## src/rtl/fifo_arb_pkg.sv

```systemverilog
// Shared types and helpers for the FIFO push arbiter.
// Lock mode enum, burst counter width and index-width helper.
package fifo_arb_pkg;

    typedef enum logic {
        IDLE,
        LOCKED
    } arb_state_t;

    localparam int BURST_CNT_W = 8;

    function automatic int idx_w(input int n);
        return (n <= 1) ? 1 : $clog2(n);
    endfunction

endpackage

```

## src/rtl/fifo_push_arb_if.sv

```systemverilog
// Producer/FIFO write-side bundle around the push arbiter.
// master: the arbiter; slave: producers plus FIFO full.
interface fifo_push_arb_if #(
    parameter int NUM_REQ = 4,
    parameter int DATA_W  = 8
);
    logic [NUM_REQ-1:0]        req;
    logic [NUM_REQ-1:0]        lock;
    logic [NUM_REQ*DATA_W-1:0] din;
    logic [NUM_REQ-1:0]        gnt;
    logic                      full;
    logic                      push;
    logic [DATA_W-1:0]         wdata;

    modport master (
        input  req, lock, din, full,
        output gnt, push, wdata
    );

    modport slave (
        output req, lock, din, full,
        input  gnt, push, wdata
    );
endinterface

```

## src/rtl/fifo_push_arb_rr_pick.sv

```systemverilog
// Combinational round-robin one-hot picker.
// First set mask bit at or after ptr, wrapping at N.
module rr_pick #(
    parameter int N  = 4,
    parameter int IW = 2
) (
    input  logic [N-1:0]  mask,
    input  logic [IW-1:0] ptr,
    output logic [N-1:0]  onehot,
    output logic [IW-1:0] idx,
    output logic          any
);
    always_comb begin
        onehot = '0;
        idx    = '0;
        any    = 1'b0;
        for (int k = 0; k < N; k++) begin
            if (!any && mask[(int'(ptr) + k) % N]) begin
                any = 1'b1;
                idx = IW'((int'(ptr) + k) % N);
                onehot[(int'(ptr) + k) % N] = 1'b1;
            end
        end
    end
endmodule

```

## src/rtl/fifo_push_arb.sv

```systemverilog
// Round-robin arbiter sharing the async FIFO push port.
// Burst lock is built only with FIFO_PUSH_ARB_LOCK_EN.
module fifo_push_arb
    import fifo_arb_pkg::*;
#(
    parameter int NUM_REQ   = 4,
    parameter int DATA_W    = 8,
    parameter int MAX_BURST = 4
) (
    input logic             wclk,
    input logic             reset,
    fifo_push_arb_if.master bus
);
    localparam int IW = idx_w(NUM_REQ);

    logic [IW-1:0]      ptr;
    logic [IW-1:0]      ptr_nxt;
    logic [IW-1:0]      win_idx;
    logic [IW-1:0]      win_inc;
    logic [NUM_REQ-1:0] mask;
    logic [NUM_REQ-1:0] win_oh;
    logic               win_any;

    rr_pick #(
        .N  (NUM_REQ),
        .IW (IW)
    ) u_pick (
        .mask   (mask),
        .ptr    (ptr),
        .onehot (win_oh),
        .idx    (win_idx),
        .any    (win_any)
    );

    assign win_inc = (int'(win_idx) == NUM_REQ - 1)
                   ? '0 : win_idx + 1'b1;

    assign bus.gnt   = win_oh;
    assign bus.push  = win_any;
    assign bus.wdata = win_any
                     ? bus.din[int'(win_idx)*DATA_W +: DATA_W]
                     : '0;

`ifdef FIFO_PUSH_ARB_LOCK_EN
    localparam logic [BURST_CNT_W-1:0] MAX_CNT =
        BURST_CNT_W'(MAX_BURST);

    arb_state_t             fsm;
    arb_state_t             fsm_nxt;
    logic [IW-1:0]          owner;
    logic [IW-1:0]          owner_nxt;
    logic [BURST_CNT_W-1:0] burst_cnt;
    logic [BURST_CNT_W-1:0] cnt_nxt;
    logic [BURST_CNT_W-1:0] cnt_inc;
    logic [NUM_REQ-1:0]     own_oh;
    logic                   own_req;
    logic                   own_lock;

    assign own_oh   = NUM_REQ'(1) << owner;
    assign own_req  = |(bus.req & own_oh);
    assign own_lock = |(bus.lock & own_oh);
    assign cnt_inc  = burst_cnt + 1'b1;

    // While locked, everyone but the owner is held off.
    always_comb begin
        mask = bus.req;
        if (fsm == LOCKED)
            mask = bus.req & own_oh;
        if (reset || bus.full)
            mask = '0;
    end

    always_comb begin
        fsm_nxt   = fsm;
        owner_nxt = owner;
        cnt_nxt   = burst_cnt;
        ptr_nxt   = ptr;
        unique case (fsm)
            IDLE: begin
                if (win_any) begin
                    ptr_nxt = win_inc;
                    if (|(bus.lock & win_oh) && MAX_BURST > 1) begin
                        fsm_nxt   = LOCKED;
                        owner_nxt = win_idx;
                        cnt_nxt   = BURST_CNT_W'(1);
                    end
                end
            end
            LOCKED: begin
                // A full FIFO freezes the burst; the lock persists.
                if (!bus.full) begin
                    if (win_any)
                        cnt_nxt = cnt_inc;
                    if (!own_req || !own_lock ||
                        (win_any && cnt_inc == MAX_CNT)) begin
                        fsm_nxt = IDLE;
                        cnt_nxt = '0;
                    end
                end
            end
            default: ;
        endcase
    end

    always_ff @(posedge wclk or posedge reset) begin
        if (reset) begin
            ptr       <= '0;
            fsm       <= IDLE;
            owner     <= '0;
            burst_cnt <= '0;
        end else begin
            ptr       <= ptr_nxt;
            fsm       <= fsm_nxt;
            owner     <= owner_nxt;
            burst_cnt <= cnt_nxt;
        end
    end
`else
    localparam int unused_max_burst = MAX_BURST;

    logic unused_lock;
    assign unused_lock = ^bus.lock;

    assign mask    = (reset || bus.full) ? '0 : bus.req;
    assign ptr_nxt = win_any ? win_inc : ptr;

    always_ff @(posedge wclk or posedge reset) begin
        if (reset)
            ptr <= '0;
        else
            ptr <= ptr_nxt;
    end
`endif
endmodule

```

## src/flat_wrapper.sv

```systemverilog
// flat-port wrapper written by rule: the top's interface ports become plain ports
module fifo_push_arb_flat import fifo_arb_pkg::*;
#(
    parameter int NUM_REQ   = 4,
    parameter int DATA_W    = 8,
    parameter int MAX_BURST = 4
)
  (wclk, reset, bus_req, bus_lock, bus_din, bus_full, bus_gnt, bus_push, bus_wdata);
  fifo_push_arb_if #(.NUM_REQ(NUM_REQ), .DATA_W(DATA_W)) bus_i ();
  input logic wclk;
  input logic reset;
  input wire logic [$bits(bus_i.req)-1:0] bus_req;
  input wire logic [$bits(bus_i.lock)-1:0] bus_lock;
  input wire logic [$bits(bus_i.din)-1:0] bus_din;
  input wire logic [$bits(bus_i.full)-1:0] bus_full;
  output wire logic [$bits(bus_i.gnt)-1:0] bus_gnt;
  output wire logic [$bits(bus_i.push)-1:0] bus_push;
  output wire logic [$bits(bus_i.wdata)-1:0] bus_wdata;
  assign bus_i.req = bus_req;
  assign bus_i.lock = bus_lock;
  assign bus_i.din = bus_din;
  assign bus_i.full = bus_full;
  assign bus_gnt = bus_i.gnt;
  assign bus_push = bus_i.push;
  assign bus_wdata = bus_i.wdata;
  fifo_push_arb #(.NUM_REQ(NUM_REQ), .DATA_W(DATA_W), .MAX_BURST(MAX_BURST)) u_core (.wclk(wclk), .reset(reset), .bus(bus_i));
endmodule
```

## config.mk

```make
export PLATFORM = ihp-sg13g2
export DESIGN_NAME = fifo_push_arb_flat
export DESIGN_NICKNAME = d
export VERILOG_FILES = /design/src/rtl/fifo_arb_pkg.sv /design/src/rtl/fifo_push_arb_if.sv /design/src/rtl/fifo_push_arb_rr_pick.sv /design/src/rtl/fifo_push_arb.sv /design/src/flat_wrapper.sv
export SDC_FILE = /design/constraint.sdc
export NUM_CORES = 1
export LEC_CHECK = 0
export BUFFER_PORTS_ARGS = -buffer_cell sg13g2_buf_2
export CELL_PAD_IN_SITES_DETAIL_PLACEMENT = 1
export CELL_PAD_IN_SITES_GLOBAL_PLACEMENT = 2
export CORE_UTILIZATION = 24
export DETAILED_ROUTE_END_ITERATION = 8
export MAX_ROUTING_LAYER = Metal4
export PLACE_DENSITY_LB_ADDON = 0.1
export SKIP_CTS_REPAIR_TIMING = 1
export SLEW_MARGIN = 20
export SYNTH_ARGS = -nofsm -noshare
export SYNTH_HDL_FRONTEND = slang
export SYNTH_SLANG_ARGS = --single-unit
```

## constraint.sdc

```tcl
create_clock -name wclk -period 2.7 [get_ports wclk]
set_input_delay 0.27 -clock wclk [delete_from_list [all_inputs] [get_ports wclk]]
set_output_delay 0.27 -clock wclk [all_outputs]
set_load 0.005 [all_outputs]
```

## ihp-sg13g2_excerpts/config.mk

```make
# Excerpt of ihp-sg13g2/config.mk
# A value set with ?= is a default, which the design's own settings replace.
export DONT_USE_CELLS += \
sg13g2_lgcp_1 \
sg13g2_sighold \
sg13g2_slgcp_1 \
sg13g2_dfrbp_2
export IO_PLACER_V ?= Metal2
export IO_PLACER_H ?= Metal3
export MIN_ROUTING_LAYER    ?= Metal2
export MAX_ROUTING_LAYER    ?= Metal5
```

## ihp-sg13g2_excerpts/tech.lef

```lef
# Excerpt of ihp-sg13g2/lef/sg13g2_tech.lef
LAYER Metal2
  TYPE ROUTING ;
  DIRECTION VERTICAL ;
  PITCH 0.48 ;
  WIDTH 0.20 ;
END Metal2
LAYER Metal3
  TYPE ROUTING ;
  DIRECTION HORIZONTAL ;
  PITCH 0.42 ;
  WIDTH 0.20 ;
END Metal3
LAYER Metal4
  TYPE ROUTING ;
  DIRECTION VERTICAL ;
  PITCH 0.48 ;
  WIDTH 0.20 ;
END Metal4
LAYER Metal5
  TYPE ROUTING ;
  DIRECTION HORIZONTAL ;
  PITCH 0.42 ;
  WIDTH 0.20 ;
END Metal5
# Excerpt of ihp-sg13g2/lef/sg13g2_stdcell.lef
SITE CoreSite
  CLASS CORE ;
  SIZE 0.48 BY 3.78 ;
END CoreSite
```

## ihp-sg13g2_excerpts/setRC.tcl

```tcl
# Excerpt of ihp-sg13g2/setRC.tcl
# kohm/um and pF/um, for estimates until the routed wires are extracted.
set_layer_rc -layer Metal2 -resistance 2.53519E-03 -capacitance 1.69121E-04
set_layer_rc -layer Metal3 -resistance 1.54329E-03 -capacitance 1.82832E-04
set_layer_rc -layer Metal4 -resistance 6.31424E-04 -capacitance 1.66454E-04
set_layer_rc -layer Metal5 -resistance 6.84051E-04 -capacitance 8.57431E-05
set_wire_rc -signal -resistance 2.07259E-03 -capacitance 1.73072E-04
set_wire_rc -clock -resistance 2.48603E-03 -capacitance 1.44812E-04
```

## ihp-sg13g2_excerpts/cells.lib

```liberty
/* An excerpt, not the whole library; the values are those that the flow read. Cells: for some kinds
   of gate, the type with the most instances after synthesis (run 1). It also covers part of the
   worst setup path after synthesis (run 1). Some of that path's arcs have their delay table, with
   only the index points near the path's slews and loads. Of an arc's conditions, only those that
   set its delay on the path are kept. The other tables are samples, cut to their first index
   points. Everything else is left out. */
/* ihp-sg13g2/lib/sg13g2_stdcell_typ_1p20V_25C.lib */
library (sg13g2_stdcell_typ_1p20V_25C) {
  delay_model : table_lookup;
  capacitive_load_unit (1,pf);
  leakage_power_unit : "1pW";
  time_unit : "1ns";
  voltage_unit : "1V";
  nom_temperature : 25;
  nom_voltage : 1.2;
  operating_conditions (sg13g2_stdcell_typ_1p20V_25C) {
    process : 1;
    temperature : 25;
    voltage : 1.2;
  }
  power_lut_template (POWER_7x7ds1) {
    variable_1 : input_transition_time;
    variable_2 : total_output_net_capacitance;
  }
  lu_table_template (TIMING_DELAY_7x7ds1) {
    variable_1 : input_net_transition;
    variable_2 : total_output_net_capacitance;
  }
  cell (sg13g2_a21o_2) {
    area : 14.5152;
    pin (X) {
      direction : "output";
      function : "((A1*A2)+B1)";
      timing () {
        related_pin : "A2";
        timing_sense : positive_unate;
        timing_type : combinational;
        when : "!B1";
        cell_rise (TIMING_DELAY_7x7ds1) {
          index_1 ("0.0186, 0.0966");
          index_2 ("0.001, 0.0468");
          values ( \
            "0.0900747, 0.167416", \
            "0.124156, 0.202096" \
          );
        }
      }
    }
    pin (A1) {
      direction : "input";
      capacitance : 0.00289873;
    }
    pin (A2) {
      direction : "input";
      capacitance : 0.00289238;
    }
    pin (B1) {
      direction : "input";
      capacitance : 0.00274853;
    }
  }
  cell (sg13g2_and2_1) {
    area : 9.072;
    cell_leakage_power : 137.61;
    pin (X) {
      direction : "output";
      function : "(A*B)";
      internal_power () {
        related_pin : "B";
        rise_power (POWER_7x7ds1) {
          index_1 ("0.0186, 0.0966");
          index_2 ("0.001, 0.0234, 0.039");
          values ( \
            "0.00794628, 0.00835555, 0.00835794", \
            "0.00769558, 0.00806195, 0.00815991" \
          );
        }
      }
    }
    pin (A) {
      direction : "input";
      capacitance : 0.00254256;
    }
    pin (B) {
      direction : "input";
      capacitance : 0.00253612;
    }
  }
  cell (sg13g2_buf_4) {
    area : 14.5152;
    pin (X) {
      direction : "output";
      function : "A";
      timing () {
        related_pin : "A";
        timing_sense : positive_unate;
        timing_type : combinational;
        cell_fall (TIMING_DELAY_7x7ds1) {
          index_1 ("0.0186, 0.0966");
          index_2 ("0.001, 0.0936");
          values ( \
            "0.0624446, 0.126646", \
            "0.0998451, 0.165055" \
          );
        }
      }
    }
    pin (A) {
      direction : "input";
      capacitance : 0.00370215;
    }
  }
  cell (sg13g2_mux2_1) {
    area : 18.144;
    pin (X) {
      direction : "output";
      function : "(!S*A0)+(S*A1)";
      timing () {
        related_pin : "A0";
        timing_sense : positive_unate;
        timing_type : combinational;
        cell_fall (TIMING_DELAY_7x7ds1) {
          index_1 ("0.0186, 0.0966");
          index_2 ("0.001, 0.0234, 0.039");
          values ( \
            "0.0971854, 0.171616, 0.209093", \
            "0.128783, 0.204304, 0.241968" \
          );
        }
      }
    }
    pin (A0) {
      direction : "input";
      capacitance : 0.00278055;
    }
    pin (A1) {
      direction : "input";
      capacitance : 0.00288461;
    }
    pin (S) {
      direction : "input";
      capacitance : 0.00505031;
    }
  }
  cell (sg13g2_mux4_1) {
    area : 38.1024;
    cell_leakage_power : 464.975;
    pin (X) {
      direction : "output";
      function : "(A0*(!S0*!S1))+(A1*(S0*!S1))+(A2*(!S0*S1))+(A3*(S0*S1))";
      internal_power () {
        related_pin : "S1";
        rise_power (POWER_7x7ds1) {
          index_1 ("0.0186, 0.0966");
          index_2 ("0.001, 0.0234");
          values ( \
            "0.00743647, 0.00773567", \
            "0.00772987, 0.00809227" \
          );
        }
      }
    }
    pin (A0) {
      direction : "input";
      capacitance : 0.0027824;
    }
    pin (A1) {
      direction : "input";
      capacitance : 0.00275974;
    }
    pin (A2) {
      direction : "input";
      capacitance : 0.00278105;
    }
    pin (A3) {
      direction : "input";
      capacitance : 0.00284281;
    }
    pin (S0) {
      direction : "input";
      capacitance : 0.00824878;
    }
    pin (S1) {
      direction : "input";
      capacitance : 0.00501805;
    }
  }
  cell (sg13g2_nand2_1) {
    area : 7.2576;
    cell_leakage_power : 81.2456;
    pin (Y) {
      direction : "output";
      function : "!(A*B)";
    }
    pin (A) {
      direction : "input";
      capacitance : 0.00288593;
    }
    pin (B) {
      direction : "input";
      capacitance : 0.00297812;
    }
  }
  cell (sg13g2_nand2_2) {
    area : 10.8864;
    pin (Y) {
      direction : "output";
      function : "!(A*B)";
      timing () {
        related_pin : "B";
        timing_sense : negative_unate;
        timing_type : combinational;
        cell_fall (TIMING_DELAY_7x7ds1) {
          index_1 ("0.174, 0.3294");
          index_2 ("0.001, 0.0468");
          values ( \
            "0.0707263, 0.201703", \
            "0.0874377, 0.253501" \
          );
        }
      }
    }
    pin (A) {
      direction : "input";
      capacitance : 0.00559162;
    }
    pin (B) {
      direction : "input";
      capacitance : 0.00571313;
    }
  }
  cell (sg13g2_o21ai_1) {
    area : 9.072;
    cell_leakage_power : 126.64;
    pin (Y) {
      direction : "output";
      function : "!((A1+A2)*B1)";
      timing () {
        related_pin : "A2";
        timing_sense : negative_unate;
        timing_type : combinational;
        cell_rise (TIMING_DELAY_7x7ds1) {
          index_1 ("0.0186, 0.0966");
          index_2 ("0.001, 0.0234, 0.039");
          values ( \
            "0.0584838, 0.216364, 0.323736", \
            "0.0878974, 0.251992, 0.359716" \
          );
        }
      }
    }
    pin (A1) {
      direction : "input";
      capacitance : 0.00337155;
    }
    pin (A2) {
      direction : "input";
      capacitance : 0.0033406;
    }
    pin (B1) {
      direction : "input";
      capacitance : 0.00320963;
    }
  }
}
```

Cells and area after synthesis (run 1), for the excerpt's cell types
Instances and area
  and2_1: count 14, area 127.0 um^2
  o21ai_1: count 10, area 90.7 um^2
  mux4_1: count 8, area 304.8 um^2
  nand2_1: count 8, area 58.1 um^2
  mux2_1: count 5, area 90.7 um^2
  a21o_2: count 1, area 14.5 um^2
  buf_4: count 1, area 14.5 um^2
  nand2_2: count 1, area 10.9 um^2
  other types (20): count 49, area 589.6 um^2
  total: count 97, area 1300.8 um^2

Slew, load and delay along the worst setup path after synthesis (run 1)
Ideal clock, no wire load.
Start of the path
  kind: input to output
  input arrival: 0.2700 ns
Arcs
  buf_4: timing arc A -> X, transitions fall -> fall, slew at the input 0.0000 ns, load 0.0278 pF, cell delay 0.0720 ns, output arrival 0.3420 ns
  mux2_1: timing arc A0 -> X, transitions fall -> fall, slew at the input 0.0353 ns, load 0.0092 pF, cell delay 0.1312 ns, output arrival 0.4733 ns
  o21ai_1: timing arc A1 -> Y, transitions fall -> rise, slew at the input 0.0527 ns, load 0.0151 pF, cell delay 0.1789 ns, output arrival 0.6522 ns
  nand2_2: timing arc B -> Y, transitions rise -> fall, slew at the input 0.1836 ns, load 0.0091 pF, cell delay 0.0954 ns, output arrival 0.7476 ns
  o21ai_1: timing arc A2 -> Y, transitions fall -> rise, slew at the input 0.0577 ns, load 0.0029 pF, cell delay 0.0870 ns, output arrival 0.8346 ns
  a21o_2: timing arc A2 -> X, transitions rise -> rise, slew at the input 0.0740 ns, load 0.0173 pF, cell delay 0.1420 ns, output arrival 0.9766 ns
  buf_16: timing arc A -> X, transitions rise -> rise, slew at the input 0.0533 ns, load 0.0809 pF, cell delay 0.0887 ns, output arrival 1.0653 ns
  mux4_1: timing arc S0 -> X, transitions rise -> fall, slew at the input 0.0353 ns, load 0.0050 pF, cell delay 0.2178 ns, output arrival 1.2831 ns
End of the path
  data arrival time: 1.2831 ns
  data required time: 2.4300 ns
  setup slack: 1.1469 ns

==> results.json, run 1 <==
{
  "status": "complete, no violations",
  "cp.required_ns": 2.43,
  "fin_cells": 151,
  "drv_fanout": 0,
  "grt.total_usage_pct": 6.76,
  "avgViaCountPerCell": 5.69,
  "grt_pass1_vias": 1016,
  "clock_path_buffers": 2,
  "gp_congestion": 0.749,
  "dp_hpwl_mm": 3.57,
  "drive_gt1_share_pct": 37.1,
  "critPathTopFamily": "compound AO/OA/AOI/OAI gates",
  "switchingPower_uw": 227,
  "cpMostUsedCell": "buf_1",
  "io_buffers": 51,
  "clk_pin_slew_ns": 0.02,
  "critPathArrivalTime_ns": 1.92,
  "cts_max_level": 1,
  "ys.flop_type": "dfrbpq_1",
  "wirelength_mm": 4.15,
  "top_regs": "u_core.ptr (2)",
  "endpoint_kind": "output port",
  "fmax_mhz": 457,
  "fin_setup_tns_ns": 0,
  "min_period_ns": 2.19,
  "grt.overflow.total": 0,
  "slew_headroom_pct": 90.0,
  "vias": 859,
  "grt_pass1_wl_mm": 6.53,
  "largest_reg_flops": 2,
  "synthTopCellsByArea": "mux4_1 23%, and2_1 9.8%, dfrbpq_1 7.5%, mux2_1 7.0%, o21ai_1 7.0%",
  "avgRoutedWirePerCell_um": 27.5,
  "insertion_delay_ns": 0.15,
  "timing.final.crit_share_pct": 81.1,
  "synthesis.nets": 140,
  "p_comb_share_pct": 78.2,
  "p_int_uw": 371,
  "drv_cap": 0,
  "syn_avg_cell_area_um2": 13.4,
  "ys_warn_count": 1,
  "synthDominantCellAreaShare_pct": 23.4,
  "path_class": "reg2out",
  "io_pins": 56,
  "reg2regPathDepth": 7,
  "ys_types": 28,
  "rsz0062_at_grt": "no",
  "place_inst": 148,
  "drtIter0Drc": 30,
  "syn_to_final_growth_pct": 32.4,
  "die-area_um2": 11800,
  "fin_util_pct": 32.9,
  "syn-instance-count": 97,
  "fill_cells": 422,
  "tritoncts": "built",
  "drc": 0,
  "dr.pass1.iters": 4,
  "finalHoldViolations": 0,
  "crit_fanout": 7,
  "multi_input_area_um2": 1010,
  "worstHoldPathType": "in2async",
  "reg2reg_from": "u_core.ptr[0]",
  "path_cells": "buf_1 -> nor2b_1 -> mux2_1 -> a22oi_1 -> o21ai_1 -> a21o_2 -> buf_1 -> mux4_1 -> buf_2",
  "antenna_cells": 0,
  "critPathLaunch": "u_core.ptr[0]",
  "ys_seq_area_share_pct": 7.53,
  "nWellTaps": 0,
  "p_leak_uw": 0.211,
  "drv_slew": 0,
  "crit-reg2reg-capture": "u_core.ptr[1]",
  "synth_common_cells": "14 x and2_1, 10 x o21ai_1, 8 x mux4_1, 8 x nand2_1",
  "row_count": 19,
  "cellPowerDensity_nw_per_um2": 347,
  "cp-start-kind": "register",
  "ant_nets": 0,
  "placeableCoreArea_um2": 5240,
  "fin_nets": 196,
  "max_stage_delay_ns": 0.28,
  "root_buffer": "buf_4",
  "setup_viol": 0,
  "post-synth-top-count-cell": "and2_1",
  "synth_top_area_cell": "mux4_1",
  "fin_skew_ns": 0.0000984,
  "reg2reg_slack_ns": 1.25,
  "fp.dieH_um": 109,
  "top_register": "u_core.ptr",
  "cts_made_buffers": 3,
  "crit_buf_inv": 3,
  "regArea_um2": 98.0,
  "slowest_stage": "mux4_1",
  "ir_drop_mv": 1.50,
  "ys_seq_elements": 2,
  "switching_share_pct": 38.0,
  "die_w_um": 109,
  "seq_power_share_pct": 13.3,
  "initial_utilization_pct": 24.8,
  "pwr-share-clk_pct": 8.5,
  "grt_max_degree": 9,
  "worstMarginPinSlew_ns": 0.251,
  "syn-cell-area_um2": 1300,
  "antenna_found_initial": 0,
  "cts_sinks": 2
}
[how the worst max path moves through the flow]
stage,cells past startpoint,to
finish,9,bus_wdata[6]
global route,9,bus_wdata[2]
CTS,9,bus_wdata[6]
detailed placement,10,bus_wdata[6]
global placement,10,bus_wdata[2]
floorplan,8,bus_wdata[0]
[layout by cell type, fill, tap and decap left out, types with 2 or more instances in the layout]
cell type  instances
buf_2             51
and2_1            14
o21ai_1           10
buf_1             10
nand2_1            8
mux4_1             8
inv_1              6
a21oi_1            6
mux2_1             5
nor2_1             4
nand3b_1           3
nor2b_1            3
or2_1              3
nor3_1             3
buf_4              3
a22oi_1            2
nor4_1             2
dfrbpq_1           2
[layout make-up]
type | count | share of cell area [%]
multi-input combinational | 79 | 58.8
sequential | 2 | 5.69
timing repair buffer | 61 | 31.1
inverter | 6 | 1.90
clock buffer | 3 | 2.53
[routing by layer]
layer,track usage [%],routed length [um],up-vias
Metal1,-,-,462
Metal2,11.4,2050,397
Metal3,8.35,2100,0
Metal4,0,0,0
Metal5,-,0,-
[through the flow]
step | total power, uW | hold slack, ns | cell area, um2 | setup slack [ns]
after global routing | 647 | 0.368 | 1720 | 0.384
final | 598 | 0.361 | 1720 | 0.510
after global placement | 545 | 0.427 | 1680 | 0.568
after detailed placement | 551 | 0.431 | 1680 | 0.585
after floorplan | 464 | 0.421 | 1300 | 1.15
after CTS | 604 | 0.360 | 1720 | 0.500
[power groups by stage]
stage	clock network (uW)	registers, uW	logic [uW]
floorplan	0	62.8	401
global placement	0	79.3	466
detailed placement	0	79.5	472
CTS	52.3	79.1	473
global route	56.5	81.4	509
finish	51.1	79.3	468
[cell families after synthesis]
family | share of synthesized area, %
simple gates | 31.4
flops | 7.53
buf+inv | 14.6
mux | 30.4
compound gates | 16.0
No activity file was read; power rests on OpenSTA's default activity.
==> run 2, diff against run 1 <==
CORE_UTILIZATION = 22   (was 24)
clock period = 1.8 ns   (was 2.7 ns; I/O delays follow)
==> run 2 against run 1 <==
  * Flip-flop and latch count did not move
  * Non-clock buffer count grew 12
  * Combinational power is 70% higher
  * Critical path type unchanged
  * Largest cell class unchanged
  * Hold slack worse by 0.097 ns
==> results.json, run 2 (same netlist as run 1, synthesis figures left out) <==
{
  "fin_util_pct": 34.4,
  "worstMarginPinSlew_ns": 0.270,
  "finalHoldViolations": 0,
  "dr.pass1.iters": 4,
  "cellPowerDensity_nw_per_um2": 526,
  "fin_skew_ns": 0.000572,
  "placeableCoreArea_um2": 5480,
  "grt_pass1_wl_mm": 6.67,
  "initial_utilization_pct": 23.7,
  "slew_headroom_pct": 89.2,
  "root_buffer": "buf_4",
  "avgRoutedWirePerCell_um": 26.6,
  "fp.dieH_um": 112,
  "drtIter0Drc": 45,
  "wl_metal2_mm": 2.71,
  "io_pins": 56,
  "crit-reg2reg-capture": "u_core.ptr[1]",
  "p_leak_uw": 0.217,
  "cp-start-kind": "register",
  "critPathArrivalTime_ns": 1.53,
  "timing.final.crit_share_pct": 94.9,
  "setup_viol": 0,
  "wirelength_mm": 4.33,
  "mostFrequentLayoutCell": "buf_2",
  "grt_max_degree": 9,
  "fill_cells": 443,
  "insertion_delay_ns": 0.15,
  "grt_pass1_vias": 1019,
  "die-area_um2": 12500,
  "drive_gt1_share_pct": 41.1,
  "nWellTaps": 0,
  "top_register": "u_core.ptr",
  "row_count": 19,
  "drv_cap": 0,
  "ant_nets": 0,
  "min_period_ns": 1.71,
  "worstHoldPathType": "in2async",
  "fin_nets": 208,
  "avgViaCountPerCell": 5.48,
  "grt.overflow.total": 0,
  "reg2reg_slack_ns": 0.29,
  "drc": 0,
  "fin_setup_tns_ns": 0,
  "cts_sinks": 2,
  "reg2regPathDepth": 10,
  "reg2reg_from": "u_core.ptr[0]",
  "top_regs": "u_core.ptr (2)",
  "status": "complete, no violations",
  "fmax_mhz": 585,
  "grt.total_usage_pct": 6.68,
  "cp.required_ns": 1.62,
  "largest_reg_flops": 2,
  "cts_max_level": 1,
  "die_w_um": 112,
  "drv_slew": 0,
  "ir_drop_mv": 2.07,
  "metal4WireLength_um": 17,
  "gp_congestion": 0.618,
  "clock_path_buffers": 2,
  "drv_fanout": 0,
  "tritoncts": "built",
  "crit_fanout": 7,
  "antenna_found_initial": 0,
  "metal3_length_mm": 1.60,
  "clk_pin_slew_ns": 0.02,
  "dp_hpwl_mm": 3.70,
  "cts_made_buffers": 3,
  "path_class": "reg2out",
  "io_buffers": 51,
  "endpoint_kind": "output port",
  "most-common-layout-cells": "56 x buf_2, 14 x and2_1, 12 x buf_1",
  "syn_to_final_growth_pct": 44.8,
  "vias": 893,
  "antenna_cells": 0
}
==> run 2: cell types whose count changed in the layout (fill, tap and decap cells not counted) <==
cell,delta
buf_1,+2
buf_2,+5
buf_4,+2
buf_8,+3
dfrbpq_1,-1
dfrbpq_2,+1
==> run 2: worst max-delay path by stage <==
stage | startpoint | to | depth (start not counted)
finish | u_core.ptr[0] | bus_wdata[3] | 9
global route | u_core.ptr[0] | bus_wdata[3] | 9
CTS | u_core.ptr[0] | bus_wdata[3] | 9
detailed placement | u_core.ptr[0] | bus_wdata[3] | 9
global placement | u_core.ptr[0] | bus_wdata[4] | 9
floorplan | u_core.ptr[0] | bus_wdata[0] | 8
==> run 2: critical path, cell delays in order (launching register included) <==
cell      delay [ns]
dfrbpq_2        0.22
buf_4           0.12
mux2_1          0.16
and2_1          0.09
a22oi_1         0.16
o21ai_1         0.10
a21o_2          0.16
buf_8           0.09
mux4_1          0.19
buf_2           0.08
==> run 2: area by class of cell <==
cell class              instances  area, um2  area share [%]
clock buffers                   3       43.5            2.31
inverters                       6       32.7            1.73
multi-input cells              79       1010            53.8
flip-flops and latches          2       99.8            5.30
repair buffers                 73        695            36.9
==> run 2: through the flow <==
stage                     std cells  total power [uW]  instance area (um2)  hold slack (ns)  worst slack [ns]
final                           163               991                 1880            0.264            0.0920
after global routing            163              1080                 1880            0.259           -0.0111
after CTS                       156               978                 1810            0.263           -0.0698
after detailed placement        153               896                 1770            0.418            0.0959
after global placement          153               891                 1770            0.415             0.117
after floorplan                  97               695                 1300            0.331             0.390
==> run 2: routing by layer <==
metal	vias up	part of all wire (%)	global-route usage [%]
Metal1	489	-	-
Metal2	400	63	13.3
Metal3	4	37	6.75
Metal4	0	0.39	0
Metal5	-	0	-
==> run 2: where the power goes <==
| part | internal (uW) | switching (uW) |
|---|---|---|
| combinational | 490 | 306 |
| clock | 60.2 | 17.4 |
| sequential | 91.8 | 26.6 |
| total | 642 | 350 |
==> run 3, diff against run 2 <==
CORE_UTILIZATION = 18   (was 22)
SYNTH_HIERARCHICAL = 1   (was unset)
==> run 3 against run 2 <==
  * Routed wire length is 21% lower
  * First-iteration DRC count is 73% lower
  * Global-route usage is 0.89 points lower
  * Non-clock buffer count is 13 lower
  * Sequential share of layout area is 1.6 points higher
  * Maximum frequency is 1.8% higher
  * Flip-flop and latch count stayed put
  * Cell count is 25% lower
  * Critical endpoint is now bus_wdata[6]
==> results.json, run 3 <==
{
  "root_buffer": "buf_4",
  "synth_top_area_cell": "mux4_1",
  "die-area_um2": 11500,
  "wirelength_mm": 3.42,
  "ys_types": 20,
  "endpoint_kind": "output port",
  "die_w_um": 107,
  "cp.required_ns": 1.62,
  "min_period_ns": 1.68,
  "largest_reg_flops": 2,
  "ant_nets": 0,
  "drtIter0Drc": 12,
  "design_area_um2": 1430,
  "synth-simple-area-share_pct": 22.4,
  "rsz0062_at_grt": "yes",
  "slowest_stage": "mux4_1",
  "crit_fanout": 4,
  "grt_pass1_vias": 768,
  "syn_avg_cell_area_um2": 14.9,
  "worstMarginPinSlew_ns": 0.302,
  "drv_fanout": 0,
  "drv_cap": 0,
  "syn_to_final_growth_pct": 51.8,
  "cp-start-kind": "input port",
  "clock_path_buffers": 2,
  "cts_sinks": 2,
  "place_ws_ns": 0.0738,
  "path_cells": "buf_2 -> nor2_1 -> and2_1 -> inv_2 -> a21o_1 -> a221oi_1 -> buf_1 -> mux4_1 -> and2_1 -> buf_2",
  "multi_input_area_um2": 719,
  "synthTopCellsByArea": "mux4_1 32%, and2_1 12%, dfrbpq_1 10%, a21oi_1 8.7%, a21o_1 5.4%",
  "grt.total_usage_pct": 5.79,
  "ys_seq_elements": 2,
  "tritoncts": "built",
  "synthMuxAreaShare_pct": 32.4,
  "reg2reg_slack_ns": 0.66,
  "p_leak_uw": 0.210,
  "grt.overflow.total": 0,
  "cellPowerDensity_nw_per_um2": 216,
  "postPlaceCellArea_um2": 1380,
  "synthesis.nets": 106,
  "path_class": "in2out",
  "ys_warn_count": 5,
  "initial_utilization_pct": 19.2,
  "fin_util_pct": 29.2,
  "dp_hpwl_mm": 2.99,
  "synthDominantCellAreaShare_pct": 32.4,
  "slew_headroom_pct": 87.9,
  "fin_skew_ns": 0.00289,
  "synth_xor_area_share_pct": 1.54,
  "avgViaCountPerCell": 5.15,
  "gp_congestion": 0.663,
  "hold_ws_ns": 0.250,
  "finalHoldViolations": 0,
  "status": "complete, no violations",
  "antenna_found_initial": 0,
  "fin_ws_ns": 0.123,
  "fin_nets": 167,
  "most-common-layout-cells": "51 x buf_2, 12 x and2_1, 9 x a21oi_1",
  "mostFrequentLayoutCell": "buf_2",
  "io_buffers": 51,
  "dr.pass1.iters": 4,
  "synth_comb_area_leader": "multiplexers",
  "vias": 628,
  "fill_cells": 397,
  "reg2reg_from": "u_core/ptr[1]",
  "worstHoldPathType": "in2async",
  "max_stage_delay_ns": 0.26,
  "regArea_um2": 98.0,
  "crit-reg2reg-capture": "u_core/ptr[1]",
  "top_regs": "u_core/ptr (2)",
  "synth_compound_area_share_pct": 20.0,
  "grt_max_degree": 9,
  "reg2regPathDepth": 7,
  "cts_max_level": 1,
  "fp.dieH_um": 107,
  "avgRoutedWirePerCell_um": 28.0,
  "top_register": "u_core/ptr",
  "synth_common_cells": "12 x and2_1, 9 x a21oi_1, 8 x mux4_1",
  "insertion_delay_ns": 0.15,
  "ys.flop_type": "dfrbpq_1",
  "antenna_cells": 0,
  "drc": 0,
  "timing.final.crit_share_pct": 93.2,
  "grt_pass1_wl_mm": 5.16,
  "fmax_mhz": 596,
  "post-synth-top-count-cell": "and2_1",
  "syn-instance-count": 63,
  "clk_pin_slew_ns": 0.03,
  "cts_made_buffers": 3,
  "nWellTaps": 0,
  "syn-cell-area_um2": 942,
  "total_power_uw": 309,
  "ir_drop_mv": 2.37,
  "setup_viol": 0,
  "row_count": 18,
  "io_pins": 56,
  "drv_slew": 0,
  "drive_gt1_share_pct": 46.7,
  "placeableCoreArea_um2": 4900,
  "critPathArrivalTime_ns": 1.50,
  "ys_seq_area_share_pct": 10.4
}
[run 3: how the worst max path moves through the flow]
stage          slack, ns  startpoint      endpoint
5_1_grt           -0.001       reset  bus_wdata[7]
6_report            0.12       reset  bus_wdata[6]
3_5_place_dp        0.07       reset  bus_wdata[4]
4_1_cts             0.07       reset  bus_wdata[4]
2_1_floorplan       0.32       reset  bus_wdata[0]
3_3_place_gp        0.09       reset  bus_wdata[4]
[run 3: stage by stage]
step	setup TNS [ns]	instances
after global routing	-0.00134	122
after global placement	0	119
after floorplan	0	63
after CTS	0	122
final	0	122
after detailed placement	0	119
[run 3: cell families after synthesis]
| kind of cell | Yosys count |
|---|---|
| DFF | 2 |
| muxes | 8 |
| and+or+nand+nor | 24 |
| buffers and inverters | 10 |
| xor gates and xnor gates | 1 |
| AOI/OAI and AO/OA | 18 |
[run 3: layout make-up]
| cell class | instances | area share [%] |
|---|---|---|
| inverter | 6 | 2.41 |
| timing repair buffer | 60 | 37.4 |
| clock buffer | 3 | 3.05 |
| multi-input combinational | 51 | 50.3 |
| sequential | 2 | 6.85 |
[run 3: report_power, final]
group	switching (uW)	internal [uW]
clock	21.0	60.3
combinational	61.8	91.6
sequential	5.77	68.5
total	88.6	220
[run 3: worst max-delay path: cells and delay by family]
kind            cells  cell delay [ns]
simple gates        3             0.40
buf+inv             4             0.37
compound gates      2             0.29
mux                 1             0.26
[run 3: metal layers]
| metal | wire length, um | GRT usage (%) | part of all wire [%] | up-vias |
|---|---|---|---|---|
| Metal1 | - | - | - | 357 |
| Metal2 | 2260 | 12.3 | 66 | 269 |
| Metal3 | 1160 | 5.26 | 34 | 2 |
| Metal4 | 2 | 0 | 0.058 | 0 |
| Metal5 | 0 | - | 0 | - |
